$ cat config.mk
export PLATFORM = asap7
export DESIGN_NAME = pipeline_ctrl
export DESIGN_NICKNAME = d
export VERILOG_FILES = /design/src/rtl/cpu_types_pkg.sv /design/src/rtl/pipe_perf_cnt.sv /design/src/rtl/pipeline_ctrl.sv
export SDC_FILE = /design/constraint.sdc
export NUM_CORES = 1
export LEC_CHECK = 0
export BUFFER_PORTS_ARGS = -buffer_cell BUFx2_ASAP7_75t_R
export CAP_MARGIN = 20
export CORE_MARGIN = 3
export CORE_UTILIZATION = 35
export CORNER = TC
export DETAILED_ROUTE_END_ITERATION = 8
export HOLD_SLACK_MARGIN = 2.0
export PLACE_DENSITY_LB_ADDON = 0.3
export SYNTH_ARGS = -nofsm -noshare
export SYNTH_HDL_FRONTEND = slang
export SYNTH_SLANG_ARGS = --single-unit
$ cat constraint.sdc
# times in ps, capacitances in fF
create_clock -name CLK -period 310 [get_ports CLK]
set_input_delay 93 -clock CLK [delete_from_list [all_inputs] [get_ports CLK]]
set_output_delay 93 -clock CLK [all_outputs]
set_load 3 [all_outputs]
$ cat src/rtl/cpu_types_pkg.sv
// Shared CPU types used by the pipeline controller.
//   regbits_t     : 5-bit register select
//   pctrl_state_t : halt-drain FSM state (RUN, DRAIN, HALTED)
//   DRAIN_W       : width of the drain counter
package cpu_types_pkg;

    typedef logic [4:0] regbits_t;

    typedef enum logic [1:0] {
        RUN,
        DRAIN,
        HALTED
    } pctrl_state_t;

    localparam int DRAIN_W = 2;

endpackage

$ cat src/rtl/pipe_perf_cnt.sv
// Saturating performance counter.
//   CLK  : clock
//   RST  : synchronous active-high clear
//   inc  : count this cycle
//   cnt  : current count, sticks at all-ones
// Only part of the build when PIPE_PERF_CNT_EN is defined.
`ifdef PIPE_PERF_CNT_EN
module pipe_perf_cnt #(
    parameter int CNT_W = 32
) (
    input  logic             CLK,
    input  logic             RST,
    input  logic             inc,
    output logic [CNT_W-1:0] cnt
);

    always_ff @(posedge CLK) begin
        if (RST) begin
            cnt <= '0;
        end else if (inc && (cnt != '1)) begin
            cnt <= cnt + 1'b1;
        end
    end

endmodule
`endif

$ cat src/rtl/pipeline_ctrl.sv
// Pipeline sequencer paired with the hazard unit.
// Forwards stage-register fields to the hazard unit, converts its
// flush/stall plus cache hits into per-latch enable/flush strobes, and
// runs the halt-drain FSM (RUN -> DRAIN -> HALTED).
// Ports:
//   CLK, RST                  clock, synchronous active-high reset
//   ihit, dhit, mem_req       cache hits, MEM-stage memory request
//   id_rs, id_rt, ex_rd       register selects from ID / EX
//   ex_memread, ex_halt,
//   ex_pc_mux, mem_datomic    stage flags
//   hz_flush, hz_stall        from hazard unit
//   hz_*                      to hazard unit (combinational pass-through)
//   pc_en, *_en, *_flush      latch enable / bubble strobes (flush wins)
//   halt_out                  registered, core halted
// Macro PIPE_PERF_CNT_EN adds stall_cnt, flush_cnt, bubble_cnt (CNT_W).
module pipeline_ctrl
    import cpu_types_pkg::*;
#(
    parameter int DRAIN_CYCLES = 3
`ifdef PIPE_PERF_CNT_EN
  , parameter int CNT_W        = 32
`endif
) (
    input  logic     CLK,
    input  logic     RST,
    input  logic     ihit,
    input  logic     dhit,
    input  logic     mem_req,
    input  regbits_t id_rs,
    input  regbits_t id_rt,
    input  regbits_t ex_rd,
    input  logic     ex_memread,
    input  logic     ex_halt,
    input  logic     ex_pc_mux,
    input  logic     mem_datomic,
    input  logic     hz_flush,
    input  logic     hz_stall,
    output logic     hz_pc_mux,
    output logic     hz_memread,
    output logic     hz_halt,
    output logic     hz_datomic,
    output regbits_t hz_wsel,
    output regbits_t hz_rsel1,
    output regbits_t hz_rsel2,
    output logic     pc_en,
    output logic     ifid_en,
    output logic     ifid_flush,
    output logic     idex_en,
    output logic     idex_flush,
    output logic     exmem_en,
    output logic     exmem_flush,
    output logic     memwb_en,
    output logic     halt_out
`ifdef PIPE_PERF_CNT_EN
  , output logic [CNT_W-1:0] stall_cnt,
    output logic [CNT_W-1:0] flush_cnt,
    output logic [CNT_W-1:0] bubble_cnt
`endif
);

    pctrl_state_t       state;
    logic [DRAIN_W-1:0] dcnt;
    logic               mem_stall;

    assign mem_stall  = mem_req & ~dhit;

    assign hz_wsel    = ex_rd;
    assign hz_rsel1   = id_rs;
    assign hz_rsel2   = id_rt;
    assign hz_memread = ex_memread;
    assign hz_pc_mux  = ex_pc_mux;
    assign hz_halt    = ex_halt;
    assign hz_datomic = mem_datomic;

    always_ff @(posedge CLK) begin
        if (RST) begin
            state    <= RUN;
            dcnt     <= '0;
            halt_out <= 1'b0;
        end else begin
            case (state)
                RUN: begin
                    if (ex_halt && !mem_stall) begin
                        state <= DRAIN;
                        dcnt  <= DRAIN_W'(DRAIN_CYCLES - 1);
                    end
                end
                DRAIN: begin
                    // A dcache miss freezes MEM/WB, so the count holds with it.
                    if (!mem_stall) begin
                        if (dcnt == '0) begin
                            state    <= HALTED;
                            halt_out <= 1'b1;
                        end else begin
                            dcnt <= dcnt - 1'b1;
                        end
                    end
                end
                HALTED: begin
                    halt_out <= 1'b1;
                end
                default: begin
                    state <= RUN;
                end
            endcase
        end
    end

    always_comb begin
        pc_en       = 1'b0;
        ifid_en     = 1'b0;
        ifid_flush  = 1'b0;
        idex_en     = 1'b0;
        idex_flush  = 1'b0;
        exmem_en    = 1'b0;
        exmem_flush = 1'b0;
        memwb_en    = 1'b0;
        if (RST) begin
            ifid_flush  = 1'b1;
            idex_flush  = 1'b1;
            exmem_flush = 1'b1;
        end else begin
            case (state)
                RUN: begin
                    if (mem_stall) begin
                        // whole pipe frozen: all strobes stay low
                    end else if (hz_flush) begin
                        pc_en      = ihit;
                        ifid_flush = 1'b1;
                        idex_flush = 1'b1;
                        exmem_en   = 1'b1;
                        memwb_en   = 1'b1;
                    end else if (hz_stall) begin
                        idex_flush = 1'b1;
                        exmem_en   = 1'b1;
                        memwb_en   = 1'b1;
                    end else if (!ihit) begin
                        ifid_flush = 1'b1;
                        idex_en    = 1'b1;
                        exmem_en   = 1'b1;
                        memwb_en   = 1'b1;
                    end else begin
                        pc_en    = 1'b1;
                        ifid_en  = 1'b1;
                        idex_en  = 1'b1;
                        exmem_en = 1'b1;
                        memwb_en = 1'b1;
                    end
                end
                DRAIN: begin
                    ifid_flush = 1'b1;
                    idex_flush = 1'b1;
                    exmem_en   = ~mem_stall;
                    memwb_en   = ~mem_stall;
                end
                default: begin
                end
            endcase
        end
    end

`ifdef PIPE_PERF_CNT_EN
    logic run_cyc;
    logic stall_inc;
    logic flush_inc;
    logic bubble_inc;

    assign run_cyc    = (state == RUN) && !RST;
    assign stall_inc  = run_cyc && (mem_stall || (!hz_flush && hz_stall));
    assign flush_inc  = run_cyc && !mem_stall && hz_flush;
    assign bubble_inc = run_cyc && !mem_stall && !hz_flush && !hz_stall && !ihit;

    pipe_perf_cnt #(.CNT_W(CNT_W)) u_stall_cnt (
        .CLK (CLK),
        .RST (RST),
        .inc (stall_inc),
        .cnt (stall_cnt)
    );

    pipe_perf_cnt #(.CNT_W(CNT_W)) u_flush_cnt (
        .CLK (CLK),
        .RST (RST),
        .inc (flush_inc),
        .cnt (flush_cnt)
    );

    pipe_perf_cnt #(.CNT_W(CNT_W)) u_bubble_cnt (
        .CLK (CLK),
        .RST (RST),
        .inc (bubble_inc),
        .cnt (bubble_cnt)
    );
`endif

endmodule

### Yosys cells after proc, flatten, opt, wreduce, memory -nomap -nowiden

Index checks and enable logic that the tools add are counted.

* $add $sub $neg: 1
* multiply operators: 0
* divide/modulo/power cells: 0
* order comparisons: 0
* equal/unequal tests: 6
* shift-type cells: 0
* muxes and demuxes: 41
* bitwise operators: 4
* reduce and logical (&&, ||, !) cells: 9

Operators with widths (number)
* $mux W1: 29
* $mux W2: 6
* $ne A2 B2 Y1 const B: 4
* $pmux W1 S2: 4
* $reduce_and A4 Y1: 2
* $pmux W2 S3: 1
* $logic_not A2 Y1: 2
* $pmux W2 S2: 1
* $reduce_bool A2 Y1: 2
* $not A1 Y1: 3
* $reduce_and A3 Y1: 1
* $eq A2 B1 Y1 const B: 1
* $eq A2 B2 Y1 const B: 1
* $sub A2 B1 Y2 const B: 1
* $and A1 B1 Y1: 1
* $logic_and A1 B1 Y1: 1
* $logic_not A1 Y1: 1

* register bits after elaboration: 5
* bits in latches: 0
* bits in writable memories: 0
* ROM bits: 0
* input bits: 26
* output and inout port bits: 28
* logic and storage cells: 64
* memories kept: 0

### Depth between registers and ports, before layout

Gate-level depths: netlist of the first run.

* depth after elaboration: 6
* depth in mapped cells: 5
* depth with buffers taken out: 4

### Least setup slack after synthesis of the first run

Ideal clock, no wire load.

* path type: input-to-output
* from: input port mem_req
* to: output port pc_en
* data arrival time: 205.2 ps
* data required time: 217.0 ps
* slack: 11.8 ps
* cell stages on the path: 5
* buffers on the path: 1
* cells stage by stage: INVx2 > OA21x2 > BUFx6f > AND3x1 > OA211x2

* word-level cells in the longest chain between the ends: 4

RTL lines
* start, declared: RTL line pipeline_ctrl.sv:28 `input logic mem_req,`
* $and A1 B1 Y1: RTL line pipeline_ctrl.sv:65 `assign mem_stall = mem_req & ~dhit;`
* $mux W1: RTL line pipeline_ctrl.sv:125 `if (mem_stall) begin`
* $mux W1: RTL line pipeline_ctrl.sv:123 `case (state)`
* $mux W1: RTL line pipeline_ctrl.sv:118 `if (RST) begin`
* end, declared: RTL line pipeline_ctrl.sv:45 `output logic pc_en,`

Every way passes these cells.

### Worst setup path after layout of the first run

Ends and elaborated chain as after synthesis.

==> results.cfg, run 1 <==
[final_layout]
fin_util_pct = 48.8
layout-drive-gt1-share_pct = 54.5
synthToLayoutAreaGrowth_pct = 22.3
antennaDiodeCount = 0
nets = 93
n_fill_cell = 105

[pwr]
peakVddDrop_mv = 1.65
p_leak_uw = 0.00653
power_density_nw_per_um2 = 10700

[timing]
setup_violations = 1
clock.fmax_ghz = 3.22
rsz0062_at_grt = yes
period_share_pct = 100
maxSlewHeadroom_pct = 85.0
worstMarginPinSlew_ps = 48.2
setup_ws_ps = -0.119
worst_clock_skew_ps = 1.71
finalHoldViolCount = 0
fin_crit_ps = 310
slew_viol_final = 0
finalSetupTns_ps = -0.119

[floorplanning]
coreArea_sq_um = 15.7
row_count = 14
die_y_um = 10.2
die_x_um = 10.2
initial_utilization_pct = 39.9
die-area_sq_um = 105
boundaryPins = 54

[yosys]
synth_area_per_cell_sq_um = 0.103
asyncSetResetFlopFracSynth_pct = 0
yosysSeqAreaShare_pct = 23.3
synth_cells = 61
syn_nets = 87
yosys_warnings = 1
synth-main-ff-cell = DFFHQNx1
synth.distinct_cells = 21
synth-seq-cells = 5
syn_area_sq_um = 6.27

[drt]
drt_pre_antenna_iters = 2
vias = 470
vias_per_cell = 5.00
drt-total-wl_um = 157
drc = 0
drt_iter0_drc = 9
post_drt_wl_per_cell_um = 1.67
ant_nets = 0

[grt]
grt_pass1_wl_um = 223
grt_max_degree = 8
grt_pass1_vias = 456
track_usage_pct = 1.83
grt_overflow_total = 0

[critical_path]
r2r_slack_ps = 116
crit_family = compound AO/OA/AOI/OAI gates
cp.required_ps = 217
worst-endpoint-arrival_ps = 217
reg2reg_to = dcnt[1]
slowest_stage = OA211x2
cp-end-kind = output pin
rr_worst_depth = 4
path_class = primary input to output pin
start_kind = primary input
slowest_delay_ps = 39
cp.depth = 6
path_max_fanout = 3
r2r_start = state[0]
worstPathCellList = BUFx4f > INVx2 > OA21x2 > AND3x1 > OA211x2 > BUFx6f
worstPathBufferInverterCount = 3

[clocking]
cts_buffers = 3
clock_sinks = 5
cts_htree_levels = 1
clk_latency_ps = 36
cts_tree = done
cts-root-buf = BUFx2
max-clock-path-buffers = 2
clkTransAtPathRegs_ps = 12
postCtsHoldBufs = 0

[placement]
place_hpwl_um = 139
gp_congestion = 0.458
port_buffers = 17

[outcome]
violations = negative setup slack
outcome = finished, violations left

[hold_path]
hp-start = halt_out
hold_depth = 1
min_path_type = flip-flop to flip-flop
worstHoldEndpoint = halt_out

[flow_run]
max-cap-violations = 0
power by group:
| group | total [uW] | internal [uW] | switching (uW) |
|---|---|---|---|
| Clock | 20.5 | 12.9 | 7.65 |
| Combinational | 33.4 | 15.8 | 17.6 |
| Sequential | 28.2 | 25.1 | 3.08 |
kinds of logic (layout without fill, tap and decap cells):
kind of cell    after synthesis  after routing  synth area share [%]
compound gates               13             13                  25.6
buf+inv                      31             36                  33.7
flops                         5              5                  23.3
simple gates                 12             12                  17.4
layout by cell type (no fill, tap or decap):
| cell | count |
|---|---|
| BUFx2 | 18 |
| INVx1 | 7 |
| BUFx3 | 7 |
| DFFHQNx1 | 5 |
| NOR2x1 | 4 |
| AO21x1 | 4 |
| AND2x2 | 2 |
| AND3x1 | 2 |
| NAND2x1 | 2 |
| BUFx6f | 2 |
| INVx2 | 1 |
| OA21x2 | 1 |
| AND3x2 | 1 |
| OA211x2 | 1 |
| AOI22x1 | 1 |
| OA221x2 | 1 |
| AO32x1 | 1 |
| OAI21x1 | 1 |
| AOI221x1 | 1 |
| AOI21x1 | 1 |
| AND5x1 | 1 |
| AO21x2 | 1 |
| BUFx4f | 1 |
worst register-to-register path, stage delays in order, from the launching register on:
cell and delay (ps):
DFFHQNx1 67, INVx1 32, OA221x2 44, NAND2x1 11, AO32x1 27
Yosys cell counts (2+ instances only):
master    count  area, sq um
BUFx2        22         1.60
INVx1         7        0.306
AO21x1        4        0.350
NOR2x1        4        0.350
NAND2x1       2        0.175
AND2x2        2        0.175
AND3x1        2        0.175
DFFHQNx1      5         1.46
area by class of cell:
| type | count | area (sq um) | area share, % |
|---|---|---|---|
| repair buffers | 24 | 2.04 | 26.6 |
| multi-input cells | 25 | 2.70 | 35.2 |
| flip-flops and latches | 5 | 1.46 | 19.0 |
| well taps | 28 | 0.816 | 10.6 |
| clock buffers | 4 | 0.292 | 3.80 |
| inverters | 8 | 0.365 | 4.75 |
how the worst max path moves through the flow:
stage / from / endpoint / slack, ps
2_1_floorplan: mem_req / pc_en / 12
3_3_place_gp: mem_req / pc_en / -7
3_5_place_dp: mem_req / pc_en / -8
4_1_cts: mem_req / pc_en / 0.6
5_1_grt: mem_req / pc_en / -4
6_report: mem_req / pc_en / -0.1
flip-flops by register name, summed over array words and instances, names as in the netlist:
register / cells
dcnt: 2
halt_out: 1
state: 2
metal layers:
metal | vias to the layer above | GRT usage, % | routed length, um
M6 | 0 | 0.0596 | 0
M1 | 188 | - | -
M7 | - | 0 | 0
M2 | 207 | 3.30 | 56
M5 | 4 | 2.07 | 26
M3 | 33 | 2.06 | 43
M4 | 38 | 1.98 | 30
stage by stage:
step | area (sq um) | setup WS (ps) | std cells | hold WS, ps | total power (uW)
floorplan | 6.27 | 11.8 | 61 | 51.8 | 59.8
global placement | 7.10 | -6.96 | 89 | 53.1 | 61.4
detailed placement | 7.10 | -7.90 | 89 | 53.7 | 61.4
CTS | 7.67 | 0.559 | 94 | 53.7 | 82.8
global route | 7.67 | -3.68 | 94 | 55.7 | 85.6
finish | 7.67 | -0.119 | 94 | 53.7 | 82.1
repair_timing:
item / 4_1_cts / 5_1_grt
endpoints found under the hold margin: 0 / 0
setup buffers: 1 / 0
resized for setup: 6 / 0
setup endpoints to repair: 2 / 4
pin swaps: 2 / 0
(Power assumes the default switching activity.)
==> inputs of run 2 (changes only) <==
--- a/config.mk
+++ b/config.mk
@@ -13,6 +13,7 @@
 export DETAILED_ROUTE_END_ITERATION = 8
 export HOLD_SLACK_MARGIN = 2.0
 export PLACE_DENSITY_LB_ADDON = 0.3
+export SETUP_SLACK_MARGIN = 10.0
 export SYNTH_ARGS = -nofsm -noshare
 export SYNTH_HDL_FRONTEND = slang
 export SYNTH_SLANG_ARGS = --single-unit
==> results.cfg, run 2 (synthesized netlist as in run 1, its figures left out) <==
[critical_path]
cp-end-kind = output pin
worstPathBufferInverterCount = 3
rr_worst_depth = 5
r2r_slack_ps = 114
reg2reg_to = dcnt[1]
slowest_delay_ps = 39
worstPathCellList = BUFx12f > INVx4 > OA21x2 > AND3x1 > OA211x2 > BUFx6f
worst-endpoint-arrival_ps = 214
crit_family = compound AO/OA/AOI/OAI gates
cp.required_ps = 217
r2r_start = state[0]
start_kind = primary input
path_max_fanout = 3
slowest_stage = OA211x2
path_class = primary input to output pin

[timing]
clock.fmax_ghz = 3.25
hold_ws_ps = 53.7
setup_violations = 0
rsz0062_at_grt = yes
worst_clock_skew_ps = 1.71
slew_viol_final = 0
period_share_pct = 99.1
worstMarginPinSlew_ps = 53.5
setup_ws_ps = 2.75
finalHoldViolCount = 0
maxSlewHeadroom_pct = 83.3
fin_crit_ps = 307

[clocking]
clkTransAtPathRegs_ps = 12
cts_htree_levels = 1
cts-root-buf = BUFx2
postCtsHoldBufs = 0
cts_buffers = 3
cts_tree = done
clk_latency_ps = 36
clock_sinks = 5
max-clock-path-buffers = 2

[placement]
port_buffers = 17
gp_congestion = 0.458
dpl.cell_count = 89
place_hpwl_um = 139
dp_slack_ps = -7.90
placed_area_sq_um = 7.10

[pwr]
p_leak_uw = 0.00711
power_density_nw_per_um2 = 10600
peakVddDrop_mv = 1.67

[grt]
grt_max_degree = 8
track_usage_pct = 1.83
busiest_layer = M2
gr-usage-m3_pct = 2.03
grt_overflow_total = 0
grt_pass1_wl_um = 224
m4_usage_pct = 2.06
grt_use_m2_pct = 3.26
grt_pass1_vias = 453

[hold_path]
hold_depth = 1
min_path_type = flip-flop to flip-flop
hp-start = halt_out
worstHoldEndpoint = halt_out

[final_layout]
final_common_cell = BUFx2
nets = 94
final_cells = 95
layout_common_cells = BUFx2, BUFx3, INVx1
antennaDiodeCount = 0
fin_area_sq_um = 7.98
top_regs = dcnt: 2 flops, state: 2 flops, halt_out: 1 flops
synthToLayoutAreaGrowth_pct = 27.2
layout-drive-gt1-share_pct = 56.7

[floorplanning]
die_x_um = 10.2
initial_utilization_pct = 39.9
row_count = 14
boundaryPins = 54
die_y_um = 10.2
coreArea_sq_um = 15.7
die-area_sq_um = 105

[drt]
vias_per_cell = 4.81
drt_pre_antenna_iters = 2
vias = 457
drt-total-wl_um = 157
ant_nets = 0
drt_iter0_drc = 9
post_drt_wl_per_cell_um = 1.65
drc = 0

[flow_run]
max-cap-violations = 0

[outcome]
outcome = finished, final reports clean
[run 2: cell types whose count changed in the layout (fill, tap and decap cells not counted), sizes merged]
cell	before	now
BUF	28	29
[run 2: power by group]
part           internal [uW]  leakage (uW)  total (uW)  switching, uW
logic                   17.5       0.00572        35.4           17.9
registers               25.1       0.00112        28.3           3.26
clock network           12.9      0.000273        20.5           7.65
[run 2: worst max path at each step]
stage | startpoint | end | slack [ps] | cells after the start
3_5_place_dp | mem_req | pc_en | -8 | 6
2_1_floorplan | mem_req | pc_en | 12 | 5
4_1_cts | mem_req | pc_en | 3 | 6
6_report | mem_req | pc_en | 3 | 6
3_3_place_gp | mem_req | pc_en | -7 | 6
5_1_grt | mem_req | pc_en | -1 | 6
[run 2: layer usage]
layer	vias to the layer above	routed length (um)	share of wire [%]
M6	0	0	0
M3	29	43	27
M7	-	0	0
M2	196	54	34
M4	38	31	20
M1	190	-	-
M5	4	27	17
[run 2: timing repair]
action	4_1_cts	5_1_grt
hold endpoints to repair	0	0
endpoints found under the setup margin	7	7
setup buffers	1	1
pin swaps	3	0
resized for setup	12	1
[run 2: area by class of cell]
type	count	area (sq um)
clock buffer	4	0.292
fill	102	7.74
multi-input combinational	25	2.70
sequential	5	1.46
timing repair buffer	25	2.30
tap	28	0.816
inverter	8	0.408
[run 2: per-stage QoR]
step | utilization, % | total power, uW | TNS [ps]
finish | 50.7 | 84.3 | 0
global route | 50.7 | 87.9 | -1.92
CTS | 50.1 | 83.7 | 0
detailed placement | 45.2 | 61.4 | -13.3
global placement | 45.2 | 61.4 | -11.8
floorplan | - | 59.8 | 0
[run 2: worst register-to-register path: stages, from the launching register on]
cell and delay (ps):
DFFHQNx1 70, INVx2 16, BUFx3 24, OA221x2 34, NAND2x1 11, AO32x1 27
==> inputs of run 3 (changes only) <==
--- a/config.mk
+++ b/config.mk
@@ -8,7 +8,7 @@
 export BUFFER_PORTS_ARGS = -buffer_cell BUFx2_ASAP7_75t_R
 export CAP_MARGIN = 20
 export CORE_MARGIN = 3
-export CORE_UTILIZATION = 35
+export CORE_UTILIZATION = 32
 export CORNER = TC
 export DETAILED_ROUTE_END_ITERATION = 8
 export HOLD_SLACK_MARGIN = 2.0
==> constraint.sdc (replaced) <==
# times in ps, capacitances in fF
create_clock -name CLK -period 270 [get_ports CLK]
set_input_delay 81 -clock CLK [delete_from_list [all_inputs] [get_ports CLK]]
set_output_delay 81 -clock CLK [all_outputs]
set_load 3 [all_outputs]
==> results.cfg, run 3 (synthesized netlist as in run 1, its figures left out) <==
[drt]
drc = 0
vias = 486
drt_iter0_drc = 9
vias_per_cell = 4.96
ant_nets = 0
post_drt_wl_per_cell_um = 1.48
drt-total-wl_um = 145
drt_pre_antenna_iters = 4

[pwr]
switching_power_uw = 33.0
combPwrFrac_pct = 44.1
peakVddDrop_mv = 2.50
p_leak_uw = 0.00748
power_uw = 98.0
seqPwrFrac_pct = 32.2
switching_share_pct = 33.7
clkPwrFrac_pct = 23.7
p_int_uw = 65.0
power_density_nw_per_um2 = 11900

[floorplanning]
die_y_um = 10.4
coreArea_sq_um = 17.7
boundaryPins = 54
die-area_sq_um = 109
die_x_um = 10.4
initial_utilization_pct = 35.4
row_count = 15

[placement]
gp_congestion = 0.436
port_buffers = 17
place_hpwl_um = 128
dp_slack_ps = -29.3
dpl.cell_count = 93

[flow_run]
max-cap-violations = 0

[critical_path]
cp.required_ps = 189
slowest_stage = OA211x2
r2r_slack_ps = 87
r2r_start = state[0]
cp-end-kind = output pin
path_max_fanout = 3
worst-endpoint-arrival_ps = 202
path_class = primary input to output pin
worstPathCellList = BUFx12f > INVx8 > OA21x2 > AND3x1 > OA211x2 > BUFx6f
start_kind = primary input
slowest_delay_ps = 38
cp-startpoint = mem_req

[clocking]
postCtsHoldBufs = 0
cts_htree_levels = 1
max-clock-path-buffers = 2
clk_latency_ps = 35
cts_buffers = 3
clkTransAtPathRegs_ps = 12
clock_sinks = 5
cts-root-buf = BUFx2
cts_tree = done

[final_layout]
top_regs = dcnt: 2 flops, state: 2 flops, halt_out: 1 flops
layout_common_cells = BUFx2, BUFx3, INVx1
fin_util_pct = 46.4
nets = 95
layout-drive-gt1-share_pct = 57.4
antennaDiodeCount = 0
final_common_cell = BUFx2
synthToLayoutAreaGrowth_pct = 31.2
final_cells = 98

[timing]
fin_crit_ps = 283
setup_ws_ps = -13.5
slew_viol_final = 0
finalHoldViolCount = 0
worstMarginPinSlew_ps = 41.0
clock.fmax_ghz = 3.53
period_share_pct = 105
finalSetupTns_ps = -59.1
setup_violations = 7
worst_clock_skew_ps = 1.31
rsz0062_at_grt = yes
maxSlewHeadroom_pct = 87.2

[hold_path]
hp-start = halt_out
min_path_type = flip-flop to flip-flop

[grt]
grt_max_degree = 8
grt_pass1_vias = 442
grt_overflow_total = 0
track_usage_pct = 1.64
grt_pass1_wl_um = 220

[outcome]
outcome = finished, violations left
violations = negative setup slack
[run 3: final cells by class]
cell class / count / area (sq um)
clock buffers: 4 / 0.292
multi-input cells: 25 / 2.70
well taps: 30 / 0.875
repair buffers: 26 / 2.43
fillers: 97 / 9.49
flip-flops and latches: 5 / 1.46
inverters: 8 / 0.467
[run 3: layer usage]
metal	GRT usage [%]	wire, um
M7	0	0
M6	0.0549	0
M5	1.62	21
M4	1.31	18
M3	2.12	46
M2	3.22	58
[run 3: final timing paths]
path | end | depth (start not counted)
setup reg to reg | dcnt[1] | 5
hold reg to reg | halt_out | 1
hold / removal | halt_out | 1
setup / recovery | pc_en | 6
[run 3: worst max-delay path, delay by kind of cell]
| kind | cells | cell delay (ps) |
|---|---|---|
| simple gates | 1 | 20 |
| buf+inv | 3 | 38 |
| compound gates | 2 | 61 |
[run 3: repair_timing]
item | 4_1_cts | 5_1_grt
setup buffers | 1 | 0
hold endpoints to repair | 0 | 0
setup endpoints to repair | 7 | 7
gates resized for setup | 10 | 0
cloned | 0 | 0
pin swaps | 3 | 2
[run 3: per-stage QoR]
stage | hold slack (ps) | instance area, sq um
2_1_floorplan | 51.9 | 6.37
3_3_place_gp | 52.4 | 7.44
3_5_place_dp | 53.2 | 7.44
4_1_cts | 53.2 | 8.22
5_1_grt | 54.9 | 8.22
6_report | 52.4 | 8.22
[run 3: power by group through the flow]
stage               combinational [uW]  clock [uW]  sequential, uW
floorplan                         35.6           0            33.3
global placement                  39.7           0            33.0
detailed placement                39.8           0            33.1
CTS                               44.0        23.6            31.6
global route                      45.6        24.6            31.8
finish                            43.2        23.2            31.6
